**src/rtl/rob.sv**
```systemverilog
// Reorder buffer: circular queue of in-flight instructions indexed by tag. Allocates at
// dispatch, captures out-of-order writebacks, retires in order and flushes on branch/exception.
module rob #(
    parameter int unsigned ROB_DEPTH      = 8,
    parameter int unsigned GPR_ADDR_WIDTH = 5,
    parameter int unsigned DATA_WIDTH     = 32,
    localparam int unsigned TagW          = $clog2(ROB_DEPTH),
    localparam int unsigned CntW          = TagW + 1
) (
    input  logic                      clk,
    input  logic                      rst,
    input  logic                      alloc_req,
    input  logic [GPR_ADDR_WIDTH-1:0] alloc_dst_addr,
    input  logic                      alloc_dst_wen,
    output logic                      alloc_ready,
    output logic                      allocate_en,
    output logic [TagW-1:0]           rob_alloc_tag_2rat,
    output logic [GPR_ADDR_WIDTH-1:0] rob_alloc_dst_addr_2rat,
    output logic                      rob_alloc_dst_wen_2rat,
    input  logic                      wb_en,
    input  logic [TagW-1:0]           wb_tag,
    input  logic [DATA_WIDTH-1:0]     wb_data,
    input  logic                      wb_br_taken,
    input  logic                      wb_exp,
    input  logic [TagW-1:0]           rd1_tag,
    input  logic [TagW-1:0]           rd2_tag,
    output logic                      rd1_ready,
    output logic                      rd2_ready,
    output logic [DATA_WIDTH-1:0]     rd1_data,
    output logic [DATA_WIDTH-1:0]     rd2_data,
    output logic                      commit_en,
    output logic [GPR_ADDR_WIDTH-1:0] rob_commit_dst_addr_2rat,
    output logic                      rob_commit_dst_wen,
    output logic [DATA_WIDTH-1:0]     rob_commit_data,
    output logic                      rob_commit_br_taken,
    output logic                      rob_commit_exp_en
);

    logic [ROB_DEPTH-1:0]      valid_q;
    logic [ROB_DEPTH-1:0]      done_q;
    logic [ROB_DEPTH-1:0]      dst_wen_q;
    logic [ROB_DEPTH-1:0]      br_taken_q;
    logic [ROB_DEPTH-1:0]      exp_q;
    logic [GPR_ADDR_WIDTH-1:0] dst_addr_q [ROB_DEPTH];
    logic [DATA_WIDTH-1:0]     data_q     [ROB_DEPTH];
    logic [TagW-1:0]           head_q, tail_q;
    logic [CntW-1:0]           count_q, count_d;

    logic flush;
    logic wb_take;

    // Full check deliberately ignores a same-cycle commit.
    assign alloc_ready = (count_q != CntW'(ROB_DEPTH));
    assign commit_en   = valid_q[head_q] & done_q[head_q];
    assign flush       = commit_en & (br_taken_q[head_q] | exp_q[head_q]);
    assign allocate_en = alloc_req & alloc_ready & ~flush;
    assign wb_take     = wb_en & valid_q[wb_tag] & ~flush;

    assign rob_alloc_tag_2rat      = tail_q;
    assign rob_alloc_dst_addr_2rat = alloc_dst_addr;
    assign rob_alloc_dst_wen_2rat  = alloc_dst_wen;

    assign rob_commit_dst_wen       = commit_en & dst_wen_q[head_q];
    assign rob_commit_dst_addr_2rat = rob_commit_dst_wen ? dst_addr_q[head_q] : '0;
    assign rob_commit_data          = commit_en ? data_q[head_q] : '0;
    assign rob_commit_br_taken      = commit_en & br_taken_q[head_q];
    assign rob_commit_exp_en        = commit_en & exp_q[head_q];

    // Operand lookup, bypassing a writeback landing this cycle.
    always_comb begin
        rd1_ready = valid_q[rd1_tag] & (done_q[rd1_tag] | (wb_en & (wb_tag == rd1_tag)));
        rd2_ready = valid_q[rd2_tag] & (done_q[rd2_tag] | (wb_en & (wb_tag == rd2_tag)));
        rd1_data  = '0;
        rd2_data  = '0;
        if (rd1_ready) begin
            rd1_data = (wb_en && wb_tag == rd1_tag) ? wb_data : data_q[rd1_tag];
        end
        if (rd2_ready) begin
            rd2_data = (wb_en && wb_tag == rd2_tag) ? wb_data : data_q[rd2_tag];
        end
    end

    assign count_d = count_q + CntW'(allocate_en) - CntW'(commit_en);

    always_ff @(posedge clk or posedge rst) begin
        if (rst) begin
            valid_q    <= '0;
            done_q     <= '0;
            dst_wen_q  <= '0;
            br_taken_q <= '0;
            exp_q      <= '0;
            for (int i = 0; i < ROB_DEPTH; i++) begin
                dst_addr_q[i] <= '0;
                data_q[i]     <= '0;
            end
            head_q  <= '0;
            tail_q  <= '0;
            count_q <= '0;
        end else if (flush) begin
            valid_q <= '0;
            done_q  <= '0;
            head_q  <= '0;
            tail_q  <= '0;
            count_q <= '0;
        end else begin
            if (wb_take) begin
                done_q[wb_tag]     <= 1'b1;
                data_q[wb_tag]     <= wb_data;
                br_taken_q[wb_tag] <= wb_br_taken;
                exp_q[wb_tag]      <= wb_exp;
            end
            if (commit_en) begin
                valid_q[head_q] <= 1'b0;
                head_q          <= head_q + 1'b1;
            end
            // Allocation never targets a valid slot, so it cannot collide with wb or commit.
            if (allocate_en) begin
                valid_q[tail_q]    <= 1'b1;
                done_q[tail_q]     <= 1'b0;
                br_taken_q[tail_q] <= 1'b0;
                exp_q[tail_q]      <= 1'b0;
                dst_addr_q[tail_q] <= alloc_dst_addr;
                dst_wen_q[tail_q]  <= alloc_dst_wen;
                tail_q             <= tail_q + 1'b1;
            end
            count_q <= count_d;
        end
    end

endmodule

```
**config.mk**
```make
export PLATFORM = asap7
export DESIGN_NAME = rob
export DESIGN_NICKNAME = d
export VERILOG_FILES = /design/src/rtl/rob.sv
export SDC_FILE = /design/constraint.sdc
export NUM_CORES = 1
export LEC_CHECK = 0
export ABC_AREA = 1
export BUFFER_PORTS_ARGS = -buffer_cell BUFx2_ASAP7_75t_R
export CAP_MARGIN = 10
export CORE_ASPECT_RATIO = 2
export CORE_MARGIN = 1.2
export CORE_UTILIZATION = 45
export CORNER = WC
export DETAILED_ROUTE_END_ITERATION = 10
export PLACE_DENSITY_LB_ADDON = 0.3
export SLEW_MARGIN = 10
export SYNTH_ARGS = -nofsm -noshare
export SYNTH_HDL_FRONTEND = slang
export SYNTH_SLANG_ARGS = --single-unit
export TNS_END_PERCENT = 100
```
**constraint.sdc**
```tcl
# times in ps, capacitances in fF
create_clock -name clk -period 2600 [get_ports clk]
set_clock_uncertainty 15 [all_clocks]
set_input_delay 260 -clock clk [delete_from_list [all_inputs] [get_ports clk]]
set_output_delay 260 -clock clk [all_outputs]
set_load 0.5 [all_outputs]
```
==> results.md <==
- Status: complete, no violations
- Routed wire length: 10100 um
- Mapped Area: 362 um2
- Slowest CP cell: BUFx2
- Die width: 22.5 um
- Worst Tran Pin Value: 285 ps
- WP data required: 2325 ps
- Routed vias: ~29000
- Vias in the first global route: 25100
- Max_slew headroom: 0.111
- Nets: about 3200
- First-pass GRT wire length: between 10000 and 15000 um
- Crit path largest cell delay: 112 ps
- Final setup fails: 0
- Non-filler cells, final: ~3500
- Setup_tns: 0 ps
- RSZ-0062 raised after global routing: false
- Largest net degree at the start of global routing: between 70 and 80
- Max-cap violations: 0
- Worst-skew pair later-pin latency: 134 ps
- Post-layout minimum cycle time: 1372 ps
- Std-Cell Rows: 148
- FMAX: 729 MHz
- Vias/cell: 8.30
- Clock sink count: 346
- Worst Path Max Fanout: 63
- Post-CTS Setup Bufs: 0
- Area delta synth->final: 6.82%
- FF+latch count, synth: 346
- Critical path launch point type: primary input
- GP Congestion: between 0.5 and 0.6
- DR pass1 iterations: 4
- Root Driver: BUFx8
- Post-route ant nets: 0
- N_diodes: 0
- Core ar.: 798 um2
- Ports: around 170
- Clock Pin Slew Worst Setup and Hold Paths: around 25 ps
- Maximum clock insertion buffer count: 3
- DRC Markers: 0
- Initial Util: 0.454
- Die area: between 900 and 1000 um2
- Critical path class: primary input to output pin
- Chip height: approximately 43 um
- Final Cycle Share: 0.528
- Min-Delay Path Class: flop to flop
- Htree depth: 1
- Syn avg cell area: 0.125 um2
- Hold buffers post-CTS: 0
- Share of cells above drive strength 1: 0.175
- Final hold vios: 0
- Synth Warn #: 1
- Sequential-to-total area share from yosys stat: 0.362
- Resize count post-CTS: 0
- Post-synth top area share: 0.362
- Cell Chain, Critical Path: BUFx5 > INVx4 > AO21x1 > AO21x1 > NOR2x1 > BUFx3 > INVx3 > AND3x1 > AO21x2 > BUFx2 > INVx1 > AND2x2 > BUFx2
- Fin. max-slew vios: 0
- Leading area contributor after synthesis: DFFASRHQNx1
- Synth Instances: about 2900
- Setup crit end kind: output pin
- Ranking of synthesized cells by area: DFFASRHQNx1 36%, AO21x1 20%, NOR2x1 10%
- PD cells: ~2000 nW/um2
- Crit path DAT: approximately 1100 ps
- Leak: 3470 nW
- Avg WL per Cell: 2.91 um
- Inst Count DP: 3451
- Netlist cell types: 38
- DR iter-0 viols: 835
- Max rail drop VDD: 664 uV
- Dpl hpwl: 6020 um
- GRT Total Usage: 0.123
- Grt ovf: 0
- IO Port Bufs: 170
- CTS tree: built
- Number of CTS-inserted buffers: 20
==> cell families (layout without fill, tap and decap cells) <==
logic type / count (synthesis) / after routing / synth area share
compound gates: 1328 / 1328 / 0.368
simple gates: 708 / 708 / 0.174
buf+inv: 513 / 454 / 0.0931
flops: 346 / 346 / 0.362
xor+xnor: 6 / 6 / 0.00266
fa+ha+maj: 1 / 1 / 0.000564
other cells: 1 / 346 / 0.000121
==> report_power, final <==
part / total (mW) / switching, mW / leakage, nW / internal (mW)
combinational: 0.378 / 0.182 / 2460 / 0.193
clock: 0.0927 / 0.0456 / 168 / 0.0469
sequential: 0.292 / 0.0706 / 844 / 0.220
==> synth_stat cells, drive strengths merged <==
library cell	number
OA211	19
AND4	1
OA21	141
INV	199
BUF	314
OAI21	89
NOR2	434
OA22	21
AND2	93
XNOR2	5
AOI21	111
AO32	21
NAND2	78
OR4	5
OR3	24
TIEHI	1
DFFASRHQN	346
AOI22	2
AO221	63
AO21	812
FA	1
NAND3	1
AOI211	17
AO22	32
OR2	1
XOR2	1
AND3	71
==> metal layers <==
metal  wire [um]  global-route usage  vias up
M1             -                   -    10100
M2          3440               0.293    16200
M3          5140               0.262     2443
M4          1410              0.0293      154
M5           151              0.0136        2
M6             0                   0        0
M7             0                   0        -
==> layout make-up <==
cell class                 count  area [um2]
tap                          296        8.63
multi-input combinational   2043         197
inverter                     199        9.11
clock inverter                 7        1.15
fill                        4260         411
tie                          346        15.1
timing repair buffer         221        17.2
clock buffer                  27        7.20
sequential                   346         131
==> path summary, 6_finish.rpt <==
| path | startpoint | endpoint | slack, ps | depth (start not counted) |
|---|---|---|---|---|
| max in group asynchronous | rst | data_q[47] | 2018 | 4 |
| worst min register to register | br_taken_q[1] | br_taken_q[1] | 70 | 1 |
| worst max register to register | head_q[0] | data_q[210] | 1444 | 12 |
| worst min-delay path | br_taken_q[1] | br_taken_q[1] | 70 | 1 |
| min in group asynchronous | rst | dst_addr_q[32] | 159 | 2 |
| worst max-delay path | rd1_tag[0] | rd1_data[31] | 1228 | 13 |
==> registers in the layout (all words and copies together) (netlist names) <==
name	count
count_q	4
exp_q	8
done_q	8
dst_addr_q	40
valid_q	8
head_q	3
dst_wen_q	8
br_taken_q	8
data_q	256
rob_alloc_tag_2rat	3
==> cells in the final DEF (no fill, tap or decap), types with 6 or more instances in the layout <==
| master | n |
|---|---|
| OA22x2 | 21 |
| AND3x1 | 68 |
| AND2x2 | 88 |
| AO22x1 | 32 |
| DFFASRHQNx1 | 346 |
| OA21x2 | 141 |
| OAI21x1 | 89 |
| OR3x1 | 24 |
| BUFx16f | 18 |
| TIEHIx1 | 346 |
| NOR2x1 | 431 |
| AO32x1 | 21 |
| INVx3 | 6 |
| AOI21x1 | 111 |
| BUFx2 | 192 |
| AO21x1 | 811 |
| BUFx3 | 11 |
| OA211x2 | 19 |
| AO221x1 | 63 |
| NAND2x1 | 75 |
| AOI211x1 | 17 |
| BUFx5 | 15 |
| INVx1 | 187 |
==> stage by stage <==
stage,hold WS (ps),util,power [mW],setup slack [ps],instance area (um2)
after floorplan,67.1,-,0.615,634,377
after global placement,70.4,0.474,0.661,1249,378
after detailed placement,71.6,0.474,0.666,1240,379
after CTS,71.3,0.485,0.758,1241,387
after global routing,73.4,0.485,0.788,1207,387
final,70.5,0.485,0.762,1228,387
==> worst max-delay path: cells and delay by family <==
| family | cells | cell delay, ps |
|---|---|---|
| compound gates | 3 | 175 |
| buf+inv | 7 | 514 |
| simple gates | 3 | 101 |
Note: power is estimated with default switching activity, not from simulation.
